--- src/rtl/signal_switch_ctrl_pkg.sv ---
// Shared definitions for the A/B stream swap controller.
// - state_t: controller state encoding, also used by the status-register decode.
// - DEFAULT_*: default widths and mute length for the controller and its interface.
// - state_is_busy(): maps a state to the exported busy flag.
package signal_switch_ctrl_pkg;

  localparam int DEFAULT_DATA_WIDTH  = 16;
  localparam int DEFAULT_MUTE_CYCLES = 8;
  localparam int DEFAULT_CNT_WIDTH   = 8;

  typedef enum logic [1:0] {
    ST_IDLE  = 2'd0,
    ST_ARMED = 2'd1,
    ST_MUTE  = 2'd2
  } state_t;

  function automatic logic state_is_busy(input state_t s);
    return (s == ST_ARMED) || (s == ST_MUTE);
  endfunction

endpackage

--- src/rtl/signal_switch_ctrl_if.sv ---
// Signal bundle between the swap controller and its surroundings.
// Ports:
//   switch_req   - requested swap state (level, quasi-static)
//   frame_start  - one-cycle strobe on the first sample of a frame
//   a, b         - input sample streams
//   x, y         - routed and mute-gated output samples
//   switch_state - currently applied swap state
//   busy         - a swap is pending or in progress
// Modports: master drives the request and the samples; slave is the controller.
interface signal_switch_ctrl_if
  import signal_switch_ctrl_pkg::*;
#(
  parameter int DATA_WIDTH = DEFAULT_DATA_WIDTH
);

  logic                  switch_req;
  logic                  frame_start;
  logic [DATA_WIDTH-1:0] a;
  logic [DATA_WIDTH-1:0] b;
  logic [DATA_WIDTH-1:0] x;
  logic [DATA_WIDTH-1:0] y;
  logic                  switch_state;
  logic                  busy;

  modport master (
    output switch_req, frame_start, a, b,
    input  x, y, switch_state, busy
  );

  modport slave (
    input  switch_req, frame_start, a, b,
    output x, y, switch_state, busy
  );

endinterface

--- src/rtl/signal_switch_ctrl_swap.sv ---
// Combinational A/B swap.
// Ports:
//   sel  - 0: x=a, y=b; 1: x=b, y=a
//   a, b - input samples
//   x, y - routed samples
module signal_switch_ctrl_swap
  import signal_switch_ctrl_pkg::*;
#(
  parameter int DATA_WIDTH = DEFAULT_DATA_WIDTH
) (
  input  logic                  sel,
  input  logic [DATA_WIDTH-1:0] a,
  input  logic [DATA_WIDTH-1:0] b,
  output logic [DATA_WIDTH-1:0] x,
  output logic [DATA_WIDTH-1:0] y
);

  assign x = sel ? b : a;
  assign y = sel ? a : b;

endmodule

--- src/rtl/signal_switch_ctrl.sv ---
// Frame-aligned A/B stream swap controller.
// A change of switch_req arms the controller; the next frame_start starts a
// mute window of MUTE_CYCLES samples, at the end of which the new swap state
// is applied, so no output frame mixes the two routings.
// Ports:
//   SYS_aclk   - system clock, rising edge
//   SYS_areset - asynchronous active-high reset
//   sw         - slave side of signal_switch_ctrl_if (request, samples, status)
// MUTE_CYCLES must lie in 1..2**CNT_WIDTH-1.
module signal_switch_ctrl
  import signal_switch_ctrl_pkg::*;
#(
  parameter int DATA_WIDTH  = DEFAULT_DATA_WIDTH,
  parameter int MUTE_CYCLES = DEFAULT_MUTE_CYCLES,
  parameter int CNT_WIDTH   = DEFAULT_CNT_WIDTH
) (
  input logic                 SYS_aclk,
  input logic                 SYS_areset,
  signal_switch_ctrl_if.slave sw
);

  // The counter counts MUTE_CYCLES-1 down to 0, one mute sample per value.
  localparam logic [CNT_WIDTH-1:0] MUTE_LOAD = CNT_WIDTH'(MUTE_CYCLES - 1);

  state_t                 state_reg, state_next;
  logic [CNT_WIDTH-1:0]   counter_reg, counter_next;
  logic                   target_reg, target_next;
  logic                   switch_state_reg, switch_state_next;
  logic                   busy_reg, busy_next;
  logic [DATA_WIDTH-1:0]  x_reg, x_next;
  logic [DATA_WIDTH-1:0]  y_reg, y_next;
  logic [DATA_WIDTH-1:0]  route_x, route_y;

  signal_switch_ctrl_swap #(
    .DATA_WIDTH (DATA_WIDTH)
  ) u_swap (
    .sel (switch_state_reg),
    .a   (sw.a),
    .b   (sw.b),
    .x   (route_x),
    .y   (route_y)
  );

  always_ff @(posedge SYS_aclk or posedge SYS_areset) begin
    if (SYS_areset) begin
      state_reg        <= ST_IDLE;
      counter_reg      <= '0;
      target_reg       <= 1'b0;
      switch_state_reg <= 1'b0;
      busy_reg         <= 1'b0;
      x_reg            <= '0;
      y_reg            <= '0;
    end else begin
      state_reg        <= state_next;
      counter_reg      <= counter_next;
      target_reg       <= target_next;
      switch_state_reg <= switch_state_next;
      busy_reg         <= busy_next;
      x_reg            <= x_next;
      y_reg            <= y_next;
    end
  end

  always_comb begin
    state_next        = state_reg;
    counter_next      = counter_reg;
    target_next       = target_reg;
    switch_state_next = switch_state_reg;

    case (state_reg)
      ST_IDLE: begin
        // A frame_start seen here is deliberately ignored, even on the
        // arming cycle itself.
        if (sw.switch_req != switch_state_reg) begin
          state_next = ST_ARMED;
        end
      end
      ST_ARMED: begin
        // Cancellation wins over a coincident frame_start.
        if (sw.switch_req == switch_state_reg) begin
          state_next = ST_IDLE;
        end else if (sw.frame_start) begin
          state_next   = ST_MUTE;
          counter_next = MUTE_LOAD;
          target_next  = sw.switch_req;
        end
      end
      ST_MUTE: begin
        if (counter_reg == '0) begin
          switch_state_next = target_reg;
          state_next        = ST_IDLE;
        end else begin
          counter_next = counter_reg - CNT_WIDTH'(1);
        end
      end
      default: begin
        state_next = ST_IDLE;
      end
    endcase

    // busy follows the state being entered, so it is aligned with state_reg.
    busy_next = state_is_busy(state_next);

    // Samples taken while muting are blanked; the routing uses the swap
    // state in force when the sample is taken.
    if (state_reg == ST_MUTE) begin
      x_next = '0;
      y_next = '0;
    end else begin
      x_next = route_x;
      y_next = route_y;
    end
  end

  assign sw.x            = x_reg;
  assign sw.y            = y_reg;
  assign sw.switch_state = switch_state_reg;
  assign sw.busy         = busy_reg;

endmodule

--- src/flat_wrapper.sv ---
// flat-port wrapper written by rule: the top's interface ports become plain ports
module signal_switch_ctrl_flat import signal_switch_ctrl_pkg::*;
#(
  parameter int DATA_WIDTH  = DEFAULT_DATA_WIDTH,
  parameter int MUTE_CYCLES = DEFAULT_MUTE_CYCLES,
  parameter int CNT_WIDTH   = DEFAULT_CNT_WIDTH
)
  (SYS_aclk, SYS_areset, sw_switch_req, sw_frame_start, sw_a, sw_b, sw_x, sw_y, sw_switch_state, sw_busy);
  signal_switch_ctrl_if #(.DATA_WIDTH(DATA_WIDTH)) sw_i ();
  input logic SYS_aclk;
  input logic SYS_areset;
  input wire logic [$bits(sw_i.switch_req)-1:0] sw_switch_req;
  input wire logic [$bits(sw_i.frame_start)-1:0] sw_frame_start;
  input wire logic [$bits(sw_i.a)-1:0] sw_a;
  input wire logic [$bits(sw_i.b)-1:0] sw_b;
  output wire logic [$bits(sw_i.x)-1:0] sw_x;
  output wire logic [$bits(sw_i.y)-1:0] sw_y;
  output wire logic [$bits(sw_i.switch_state)-1:0] sw_switch_state;
  output wire logic [$bits(sw_i.busy)-1:0] sw_busy;
  assign sw_i.switch_req = sw_switch_req;
  assign sw_i.frame_start = sw_frame_start;
  assign sw_i.a = sw_a;
  assign sw_i.b = sw_b;
  assign sw_x = sw_i.x;
  assign sw_y = sw_i.y;
  assign sw_switch_state = sw_i.switch_state;
  assign sw_busy = sw_i.busy;
  signal_switch_ctrl #(.DATA_WIDTH(DATA_WIDTH), .MUTE_CYCLES(MUTE_CYCLES), .CNT_WIDTH(CNT_WIDTH)) u_core (.SYS_aclk(SYS_aclk), .SYS_areset(SYS_areset), .sw(sw_i));
endmodule
--- config.mk ---
export PLATFORM = asap7
export DESIGN_NAME = signal_switch_ctrl_flat
export DESIGN_NICKNAME = d
export VERILOG_FILES = /design/src/rtl/signal_switch_ctrl_pkg.sv /design/src/rtl/signal_switch_ctrl_if.sv /design/src/rtl/signal_switch_ctrl_swap.sv /design/src/rtl/signal_switch_ctrl.sv /design/src/flat_wrapper.sv
export SDC_FILE = /design/constraint.sdc
export NUM_CORES = 1
export LEC_CHECK = 0
export ABC_AREA = 1
export BUFFER_PORTS_ARGS = -buffer_cell BUFx2_ASAP7_75t_R
export CORE_ASPECT_RATIO = 0.75
export CORE_MARGIN = 1
export CORE_UTILIZATION = 25
export CORNER = WC
export DETAILED_ROUTE_END_ITERATION = 7
export GPL_ROUTABILITY_DRIVEN = 0
export PLACE_DENSITY = 0.51
export SLEW_MARGIN = 40
export SYNTH_ARGS = -nofsm -noshare
export SYNTH_HDL_FRONTEND = slang
export SYNTH_SLANG_ARGS = --single-unit
--- constraint.sdc ---
# times in ps, capacitances in fF
create_clock -name SYS_aclk -period 350 [get_ports SYS_aclk]
set_clock_uncertainty 15 [all_clocks]
set_input_delay 17.5 -clock SYS_aclk [delete_from_list [all_inputs] [get_ports SYS_aclk]]
set_output_delay 17.5 -clock SYS_aclk [all_outputs]
set_load 0.5 [all_outputs]
--- asap7_excerpts/config.mk ---
# Excerpt of asap7/config.mk
# A value set with ?= is a default, which the design's own settings replace.
export DONT_USE_CELLS          = *x1p*_ASAP7* *xp*_ASAP7*
export DONT_USE_CELLS          += SDF* ICG*
export MIN_ROUTING_LAYER       ?= M2
export MIN_CLK_ROUTING_LAYER   ?= M4
export MAX_ROUTING_LAYER       ?= M7
--- asap7_excerpts/tech.lef ---
# Excerpt of asap7/lef/asap7_tech_1x_201209.lef
LAYER M1
  TYPE ROUTING ;
  DIRECTION VERTICAL ;
  PITCH 0.036 ;
  WIDTH 0.018 ;
END M1
LAYER M2
  TYPE ROUTING ;
  DIRECTION HORIZONTAL ;
  WIDTH 0.018 ;
  PITCH 0.045 0.036 ;
END M2
LAYER M3
  TYPE ROUTING ;
  DIRECTION VERTICAL ;
  PITCH 0.036 ;
  WIDTH 0.018 ;
END M3
LAYER M4
  TYPE ROUTING ;
  DIRECTION HORIZONTAL ;
  PITCH 0.048 ;
  WIDTH 0.024 ;
END M4
LAYER M5
  TYPE ROUTING ;
  DIRECTION VERTICAL ;
  PITCH 0.048 ;
  WIDTH 0.024 ;
END M5
LAYER M6
  TYPE ROUTING ;
  DIRECTION HORIZONTAL ;
  PITCH 0.064 ;
  WIDTH 0.032 ;
END M6
LAYER M7
  TYPE ROUTING ;
  DIRECTION VERTICAL ;
  PITCH 0.064 ;
  WIDTH 0.032 ;
  TYPE ROUTING ;
  DIRECTION VERTICAL ;
END M7
# Excerpt of asap7/lef/asap7sc7p5t_28_R_1x_220121a.lef
SITE asap7sc7p5t
  CLASS CORE ;
  SIZE 0.054 BY 0.270 ;
END asap7sc7p5t
--- asap7_excerpts/setRC.tcl ---
# Excerpt of asap7/setRC.tcl
# kohm/um and fF/um, for estimates until the routed wires are extracted.
set_layer_rc -layer M2 -resistance 4.62311E-02 -capacitance 1.84542E-01
set_layer_rc -layer M3 -resistance 3.63251E-02 -capacitance 1.53955E-01
set_layer_rc -layer M4 -resistance 2.03083E-02 -capacitance 1.89434E-01
set_layer_rc -layer M5 -resistance 1.93005E-02 -capacitance 1.71593E-01
set_layer_rc -layer M6 -resistance 1.18619E-02 -capacitance 1.76146E-01
set_layer_rc -layer M7 -resistance 1.25311E-02 -capacitance 1.47030E-01
set_wire_rc -signal -resistance 3.23151E-02 -capacitance 1.73323E-01
set_wire_rc -clock -resistance 5.13971E-02 -capacitance 1.44549E-01
--- asap7_excerpts/cells.lib ---
/* An excerpt, not the whole library; the values are those that the flow read. Cells: for some kinds
   of gate, the type with the most instances after synthesis. Some cells of the worst setup path
   after synthesis are included. Some of that path's arcs have their delay table, with only the
   index points near the path's slews and loads. Further tables are examples, with their first few
   index points only. All files have the units and conditions of the first. Everything else is left
   out. */
/* asap7/lib/NLDM/asap7sc7p5t_AO_RVT_SS_nldm_211120.lib.gz */
library (asap7sc7p5t_AO_RVT_SS_nldm_211120) {
  delay_model : table_lookup;
  capacitive_load_unit (1,ff);
  leakage_power_unit : "1pW";
  time_unit : "1ps";
  voltage_unit : "1V";
  nom_temperature : 100;
  nom_voltage : 0.63;
  operating_conditions (PVT_0P63V_100C) {
    process : 1;
    temperature : 100;
    voltage : 0.63;
  }
  cell (AOI21x1_ASAP7_75t_R) {
    area : 0.11664;
    leakage_power () {
      value : 1808.77;
    }
    pin (Y) {
      direction : output;
      function : "(!A1 * !B) + (!A2 * !B)";
      max_capacitance : 23.04;
    }
    pin (A1) {
      direction : input;
      capacitance : 1.02945;
      rise_capacitance : 1.02081;
      fall_capacitance : 1.02945;
    }
    pin (A2) {
      direction : input;
      capacitance : 0.885352;
      rise_capacitance : 0.885352;
      fall_capacitance : 0.883103;
    }
    pin (B) {
      direction : input;
      capacitance : 1.06635;
      rise_capacitance : 1.06635;
      fall_capacitance : 1.06424;
    }
  }
}
/* asap7/lib/NLDM/asap7sc7p5t_INVBUF_RVT_SS_nldm_220122.lib.gz */
library (asap7sc7p5t_INVBUF_RVT_SS_nldm_211120) {
  lu_table_template (delay_template_7x7_x1) {
    variable_1 : input_net_transition;
    variable_2 : total_output_net_capacitance;
  }
  cell (INVx1_ASAP7_75t_R) {
    area : 0.04374;
    leakage_power () {
      value : 707.158;
    }
    pin (Y) {
      direction : output;
      function : "!A";
      max_capacitance : 46.08;
    }
    pin (A) {
      direction : input;
      capacitance : 0.578766;
      rise_capacitance : 0.578766;
      fall_capacitance : 0.578112;
    }
  }
  cell (INVx4_ASAP7_75t_R) {
    area : 0.08748;
    pin (Y) {
      direction : output;
      function : "!A";
      max_capacitance : 184.32;
      timing () {
        related_pin : "A";
        timing_sense : negative_unate;
        timing_type : combinational;
        cell_fall (delay_template_7x7_x1) {
          index_1 ("20, 40, 80, 160");
          index_2 ("2.88, 5.76");
          values ( \
            "12.7485, 16.8706", \
            "17.1784, 22.9865", \
            "23.169, 31.2518", \
            "31.1597, 42.3885" \
          );
        }
      }
    }
    pin (A) {
      direction : input;
      capacitance : 2.17094;
      rise_capacitance : 2.17094;
      fall_capacitance : 2.16903;
    }
  }
}
/* asap7/lib/NLDM/asap7sc7p5t_OA_RVT_SS_nldm_211120.lib.gz */
library (asap7sc7p5t_OA_RVT_SS_nldm_211120) {
  lu_table_template (delay_template_7x7_x1) {
    variable_1 : input_net_transition;
    variable_2 : total_output_net_capacitance;
  }
  cell (OA21x2_ASAP7_75t_R) {
    area : 0.10206;
    leakage_power () {
      value : 2495.68;
    }
    pin (Y) {
      direction : output;
      function : "(A1 * B) + (A2 * B)";
      max_capacitance : 92.16;
    }
    pin (A1) {
      direction : input;
      capacitance : 0.513005;
      rise_capacitance : 0.508331;
      fall_capacitance : 0.513005;
    }
    pin (A2) {
      direction : input;
      capacitance : 0.542924;
      rise_capacitance : 0.542924;
      fall_capacitance : 0.542145;
    }
    pin (B) {
      direction : input;
      capacitance : 0.531608;
      rise_capacitance : 0.531608;
      fall_capacitance : 0.525547;
    }
  }
  cell (OAI21x1_ASAP7_75t_R) {
    area : 0.11664;
    pin (Y) {
      direction : output;
      function : "(!A1 * !A2) + (!B)";
      max_capacitance : 46.08;
      timing () {
        related_pin : "A2";
        timing_sense : negative_unate;
        timing_type : combinational;
        cell_fall (delay_template_7x7_x1) {
          index_1 ("5, 10, 20");
          index_2 ("1.44, 2.88, 5.76");
          values ( \
            "14.1369, 20.4552, 33.0275", \
            "15.5577, 21.8697, 34.47", \
            "18.25, 24.5321, 37.1609" \
          );
        }
      }
    }
    pin (A1) {
      direction : input;
      capacitance : 1.02824;
      rise_capacitance : 1.02824;
      fall_capacitance : 1.01848;
    }
    pin (A2) {
      direction : input;
      capacitance : 0.874367;
      rise_capacitance : 0.874367;
      fall_capacitance : 0.872499;
    }
    pin (B) {
      direction : input;
      capacitance : 1.16756;
      rise_capacitance : 1.16664;
      fall_capacitance : 1.16756;
    }
  }
}
/* asap7/lib/NLDM/asap7sc7p5t_SEQ_RVT_SS_nldm_220123.lib */
library (asap7sc7p5t_SEQ_RVT_SS_nldm_220123) {
  lu_table_template (delay_template_7x7) {
    variable_1 : input_net_transition;
    variable_2 : total_output_net_capacitance;
  }
  power_lut_template (passive_power_template_7x1) {
    variable_1 : input_transition_time;
  }
  cell (DFFASRHQNx1_ASAP7_75t_R) {
    area : 0.37908;
    leakage_power () {
      value : 4004.39;
    }
    pin (QN) {
      direction : output;
      function : "IQN";
      max_capacitance : 46.08;
      timing () {
        related_pin : "CLK";
        timing_sense : non_unate;
        timing_type : rising_edge;
        cell_fall (delay_template_7x7) {
          index_1 ("5, 10, 20");
          index_2 ("2.88, 5.76");
          values ( \
            "103.894, 124.444", \
            "105.75, 126.286", \
            "109.433, 129.978" \
          );
        }
      }
    }
    pin (CLK) {
      direction : input;
      capacitance : 0.433982;
      rise_capacitance : 0.433982;
      fall_capacitance : 0.433396;
      internal_power () {
        when : "(!D * !RESETN * !SETN * !QN)";
        rise_power (passive_power_template_7x1) {
          index_1 ("5, 10, 20");
          values ( \
            "0.212268, 0.210696, 0.208206" \
          );
        }
      }
    }
    pin (D) {
      direction : input;
      capacitance : 0.527811;
      rise_capacitance : 0.527811;
      fall_capacitance : 0.521693;
    }
    pin (RESETN) {
      direction : input;
      capacitance : 0.704025;
      rise_capacitance : 0.704025;
      fall_capacitance : 0.701066;
    }
    pin (SETN) {
      direction : input;
      capacitance : 1.02641;
      rise_capacitance : 1.02641;
      fall_capacitance : 1.0259;
    }
    ff (IQN,IQNN) {
      clear : "!SETN";
      clocked_on : "CLK";
      next_state : "!D";
      preset : "!RESETN";
    }
  }
}
/* asap7/lib/NLDM/asap7sc7p5t_SIMPLE_RVT_SS_nldm_211120.lib.gz */
library (asap7sc7p5t_SIMPLE_RVT_SS_nldm_211120) {
  lu_table_template (delay_template_7x7_x1) {
    variable_1 : input_net_transition;
    variable_2 : total_output_net_capacitance;
  }
  cell (NAND2x2_ASAP7_75t_R) {
    area : 0.1458;
    pin (Y) {
      direction : output;
      function : "(!A) + (!B)";
      max_capacitance : 92.16;
      timing () {
        related_pin : "A";
        timing_sense : negative_unate;
        timing_type : combinational;
        cell_rise (delay_template_7x7_x1) {
          index_1 ("20, 40, 80");
          index_2 ("1.44, 2.88, 5.76");
          values ( \
            "20.1572, 24.9434, 34.3372", \
            "26.9107, 32.4294, 42.0363", \
            "36.1558, 43.7543, 56.1302" \
          );
        }
      }
    }
    pin (A) {
      direction : input;
      capacitance : 1.79122;
      rise_capacitance : 1.79122;
      fall_capacitance : 1.73033;
    }
    pin (B) {
      direction : input;
      capacitance : 1.91095;
      rise_capacitance : 1.91095;
      fall_capacitance : 1.90864;
    }
  }
  cell (NOR2x2_ASAP7_75t_R) {
    area : 0.1458;
    pin (Y) {
      direction : output;
      function : "(!A * !B)";
      max_capacitance : 92.16;
      timing () {
        related_pin : "B";
        timing_sense : negative_unate;
        timing_type : combinational;
        cell_rise (delay_template_7x7_x1) {
          index_1 ("20, 40");
          index_2 ("1.44, 2.88");
          values ( \
            "16.6781, 21.4803", \
            "20.7427, 27.0768" \
          );
        }
        cell_fall (delay_template_7x7_x1) {
          index_1 ("20, 40, 80");
          index_2 ("1.44, 2.88");
          values ( \
            "15.6109, 19.4243", \
            "20.764, 25.9905", \
            "28.0662, 35.3628" \
          );
        }
      }
    }
    pin (A) {
      direction : input;
      capacitance : 1.81013;
      rise_capacitance : 1.75854;
      fall_capacitance : 1.81013;
    }
    pin (B) {
      direction : input;
      capacitance : 1.92722;
      rise_capacitance : 1.92722;
      fall_capacitance : 1.9247;
    }
  }
}
### Word-level counts from Yosys, hierarchy flattened

Index checks and enable logic that the tools add are counted.

| storage, ports and cells | value |
|---|---|
| register bits after elaboration | 45 |
| input bits | 36 |
| output and inout port bits | 34 |
| word-level logic and storage cells | 38 |

| operators by class | value |
|---|---|
| add/subtract/negate cells | 1 |
| eq/ne operators | 9 |
| mux-type cells | 13 |
| bitwise operators | 1 |
| reduce and logical (&&, ||, !) cells | 7 |

Operator list:

| kind | number |
|---|---|
| $mux W16 | 4 |
| $mux W8 | 3 |
| $pmux W8 S2 | 1 |
| $logic_not A8 Y1 | 1 |
| $mux W2 | 4 |
| $sub A8 B1 Y8 const B | 1 |
| $ne A2 B2 Y1 const B | 3 |
| $pmux W2 S3 | 1 |
| $eq A2 B1 Y1 const B | 2 |
| $eq A2 B2 Y1 const B | 2 |
| $reduce_and A4 Y1 | 1 |
| $reduce_and A3 Y1 | 1 |
| $logic_not A2 Y1 | 1 |
| $reduce_and A2 Y1 | 1 |
| $reduce_bool A2 Y1 | 1 |
| $eq A1 B1 Y1 | 1 |
| $logic_or A1 B1 Y1 | 1 |
| $ne A1 B1 Y1 | 1 |
| $not A1 Y1 | 1 |

### Logic depth before layout (Yosys ltp)

| depth | value |
|---|---|
| depth in word-level cells | 5 |
| depth in mapped cells | 7 |
| depth with buffers taken out | 7 |

### By module

A second synthesis with hierarchy kept.

| unflattened totals | value |
|---|---|
| cell total of the unflattened synthesis | 304 |
| area total of the unflattened synthesis | 43.376 um2 |

Modules (own cells, without submodules):

| module | times used | cells each | area each (um2) | sequential area each (um2) |
|---|---|---|---|---|
| signal_switch_ctrl | 1 | 200 | 29.802 | 17.059 |
| signal_switch_ctrl_swap | 1 | 104 | 13.574 | 0.000 |

### Least setup slack after synthesis

No wires, ideal clock.

| path | value |
|---|---|
| path type | register -> register |
| start | reg u_core.counter_reg[4] |
| end | reg u_core.counter_reg[0] |
| setup time | 34.9 ps |
| arrival time | 322.0 ps |
| data required time | 300.1 ps |
| path slack | -21.9 ps |
| cell stages (with the launch flop) | 8 |
| path buffers | 0 |
| period minus slack after synthesis | 371.9 ps |
| cells stage by stage | DFFASRHQNx1 NAND2x2 INVx4 NAND2x2 OAI21x1 NAND2x2 NOR2x2 NOR2x2 |

| between the ends | value |
|---|---|
| word-level cells in the longest chain between the ends | 3 |

RTL lines:

| what | line | source |
|---|---|---|
| start, declared | signal_switch_ctrl.sv:26 | `logic [CNT_WIDTH-1:0] counter_reg, counter_next;` |
| start signal, assigned | signal_switch_ctrl.sv:55 | `counter_reg <= counter_next;` |
| $logic_not A8 Y1 | signal_switch_ctrl.sv:89 | `if (counter_reg == '0) begin` |
| $ne A2 B2 Y1 (no line) | - |  |
| $reduce_and A4 Y1 (no line) | - |  |

No other way between the ends.
A chain may end at the register's enable or synchronous reset.

### Worst setup path in the final report

| path | value |
|---|---|
| start | reg u_core.switch_state_reg, in the netlist u_core.sw.switch_state |
| end | out sw_switch_state |

RTL lines:

| what | line | source |
|---|---|---|
| start, declared | signal_switch_ctrl.sv:28 | `logic switch_state_reg, switch_state_next;` |
| start signal, assigned | signal_switch_ctrl.sv:57 | `switch_state_reg <= switch_state_next;` |
| end, declared | flat_wrapper.sv:18 | `output wire logic [$bits(sw_i.switch_state)-1:0] sw_switch_state;` |

No word-level cell between the ends.

### The excerpt's cells in the synthesized netlist

Instances and area:

| cell | number | area (um2) |
|---|---|---|
| OA21x2 | 65 | 6.634 |
| INVx1 | 46 | 2.012 |
| DFFASRHQNx1 | 45 | 17.059 |
| OAI21x1 | 12 | 1.400 |
| AOI21x1 | 9 | 1.050 |
| NAND2x2 | 7 | 1.021 |
| NOR2x2 | 4 | 0.583 |
| INVx4 | 1 | 0.087 |
| other types (13) | 46 | 4.330 |
| total | 235 | 34.176 |

### Slew, load and delay along the worst setup path after synthesis

No wires, ideal clock.

| start of the path | value |
|---|---|
| path type | register -> register |
| clock arrival at the launching flip-flop | 0.0 ps |

Arc by arc:

| cell | arc | edges | slew at the input (ps) | fanout | load (fF) | arc delay (ps) |
|---|---|---|---|---|---|---|
| DFFASRHQNx1 | CLK to QN | rise to fall | 0.0 | 4 | 4.23 | 111.7 |
| NAND2x2 | A to Y | fall to rise | 72.7 | 4 | 4.91 | 50.1 |
| INVx4 | A to Y | rise to fall | 58.2 | 2 | 2.76 | 19.6 |
| NAND2x2 | A to Y | fall to rise | 20.4 | 1 | 0.87 | 18.4 |
| OAI21x1 | A2 to Y | rise to fall | 18.6 | 4 | 5.52 | 35.7 |
| NAND2x2 | B to Y | fall to rise | 67.2 | 4 | 5.24 | 46.4 |
| NOR2x2 | B to Y | rise to fall | 55.3 | 1 | 1.92 | 25.6 |
| NOR2x2 | B to Y | fall to rise | 26.0 | 1 | 0.53 | 14.6 |

| at the end point | value |
|---|---|
| arrival time | 322.0 ps |
| data required time | 300.1 ps |
| path slack | -21.9 ps |

==> results.json <==
{
  "status": "finished clean",
  "path_buf_inv": 3,
  "drt_wl_total_um": 759,
  "worstPathArrival_ps": 314,
  "rr_worst_depth": 4,
  "clk_pin_slew_ps": 38,
  "p_int_w": 0.000360,
  "switching_share_pct": 32.5,
  "crit_slowest_cell": "DFFASRHQNx1",
  "layout.nets": 504,
  "setup_slack_ps": 3.54,
  "vias": 2818,
  "wl_per_cell_um": 1.40,
  "first_global_vias": 2825,
  "grt_pass1_wl_mm": 1.23,
  "placed_cell_area_um2": 44.6,
  "async_reset_ff_share_pct": 100,
  "numPortBuffers": 69,
  "via_per_inst": 5.19,
  "yosys_warnings": 1,
  "start_util_pct": 25.4,
  "ys_ff_latch": 45,
  "hp-class": "in -> reg",
  "fmax_mhz": 2890,
  "switching_power_w": 0.000174,
  "holdPathStages": 4,
  "clkLatencyLatePin_ps": 82,
  "crit_family": "buffers and inverters",
  "synthFlopType": "DFFASRHQNx1",
  "drc_errors": 0,
  "cap_violations": 0,
  "tightestPinTransition_ps": 99.3,
  "ios": 70,
  "area_delta_synth_final_pct": 55.1,
  "synth_area_um2": 34.2,
  "vdd_drop_max_mv": 2.21,
  "cts_max_path_buffers": 2,
  "slew_headroom_pct": 69.0,
  "final_util_pct": 39.5,
  "yosysMostFrequentCell": "OA21x2",
  "pre_cts_ws_ps": 0.0155,
  "synth_top_area_share_pct": 49.9,
  "worstPathCellList": "INVx2 > BUFx10 > BUFx2",
  "die_x_um": 15.5,
  "ys_types": 21,
  "dr.pass1.iters": 2,
  "cts-root-buf": "BUFx4",
  "grt_max_degree": 35,
  "cts_htree_levels": 2,
  "final_area_um2": 53.0,
  "grt_usage_pct": 5.00,
  "dr_wl_m3_um": 363,
  "pwr-share-seq_pct": 34.8,
  "critical_path_depth": 3,
  "drive_above_1_share_pct": 62.0,
  "crit_required_ps": 318,
  "critPathLaunchType": "flop",
  "drtIter0Drc": 35,
  "p_comb_share_pct": 52.5,
  "rsz0062_at_grt": "true",
  "synth_area_per_cell_um2": 0.145,
  "fin_setup_tns_ps": 0,
  "finalSetupViolations": 0,
  "endpoint_kind": "output pin",
  "yosys-top-cells-count": "OA21x2, INVx1, DFFASRHQNx1",
  "synth_area_leader_cell": "DFFASRHQNx1",
  "diodes": 0,
  "overflow": 0,
  "die_area_um2": 188,
  "path_max_fanout": 34,
  "clock_sinks": 45,
  "powerDensity_nw_per_um2": 10100,
  "post-route-period-util_pct": 99.0,
  "fp.dieH_um": 12.1,
  "m2Wirelength_um": 304,
  "synthTopCellsByArea": "DFFASRHQNx1, OA21x2, INVx1",
  "finalMaxSlewViolations": 0,
  "fin_crit_ps": 346,
  "core_um2": 134,
  "max_stage_delay_ps": 107,
  "p_leak_nw": 583,
  "pwr-share-clk_pct": 12.7,
  "hold_slack_ps": 4.03,
  "ant_nets": 0,
  "critPathKind": "reg -> out",
  "num_rows": 37,
  "dp_hpwl_um": 559,
  "cts_tree": "done",
  "yosysSeqAreaShare_pct": 49.9,
  "route.m4.wl_um": 48,
  "numCtsBuffers": 5,
  "hold_violations": 0,
  "netlist_instances": 235
}
cell type report:
class	instances	area (um2)
clock buffers	7	0.758
clock inverters	1	0.0729
fillers	675	81.3
inverters	50	2.33
multi-input cells	129	14.1
flip-flops and latches	45	17.1
well taps	74	2.16
tie cells	45	1.97
repair buffers	192	14.6
logic make-up after synthesis:
family / after synthesis / share of synthesized area, %
AO/OA/AOI/OAI: 89 / 27.3
buffers and inverters: 60 / 9.04
flip-flops: 45 / 49.9
AND/OR/NAND/NOR: 40 / 13.6
other: 1 / 0.128
power groups by stage:
stage / Sequential (W) / Combinational (W) / Clock [W]
finish: 0.000186 / 0.000280 / 0.0000680
global route: 0.000188 / 0.000296 / 0.0000732
CTS: 0.000186 / 0.000273 / 0.0000699
detailed placement: 0.000190 / 0.000257 / 0
global placement: 0.000190 / 0.000256 / 0
floorplan: 0.000189 / 0.000183 / 0
tightest hold or removal path: stages:
cell    delay (ps)
BUFx2           23
BUFx2           26
BUFx2           28
OA21x2          35
per-stage QoR:
stage	total power [W]	cells
2_1_floorplan	0.000372	279
3_3_place_gp	0.000446	437
3_5_place_dp	0.000448	437
4_1_cts	0.000529	525
5_1_grt	0.000557	543
6_report	0.000534	543
routing by layer:
metal / global-route usage [%] / share of wire, %
M3: 9.72 / 48
M4: 1.82 / 6.3
M5: 2.45 / 5.5
M7: 0 / 0
M6: 0 / 0
M2: 10.6 / 40
path summary, 6_finish.rpt:
kind,start,slack [ps],endpoint
max in group asynchronous,SYS_areset,267,u_core.sw.x[4]
hold reg to reg,u_core.target_reg,68,u_core.sw.switch_state
hold / removal,sw_b[12],4,u_core.sw.y[12]
min in group asynchronous,SYS_areset,11,u_core.counter_reg[0]
setup / recovery,u_core.sw.switch_state,4,sw_switch_state
setup reg to reg,u_core.sw.switch_state,8,u_core.sw.y[4]
placed cells by master, fill, tap and decap left out, types with 4 or more instances in the layout:
master / n
AND2x2: 5
AOI21x1: 9
BUFx2: 184
BUFx3: 4
BUFx4: 5
DFFASRHQNx1: 45
INVx1: 43
INVx2: 5
NAND2x1: 9
NAND2x2: 7
NOR2x1: 6
NOR2x2: 6
OA21x2: 65
OAI21x1: 12
TIEHIx1: 45
what timing repair did:
action / in CTS / in global routing
setup endpoints to repair: 5 / 31
endpoints found under the hold margin: 47 / 11
hold buffers: 78 / 11
setup buffers: 2 / 7
resized for setup: 8 / 4
pin swaps: 0 / 6
Power figures use the tool's default switching activity.
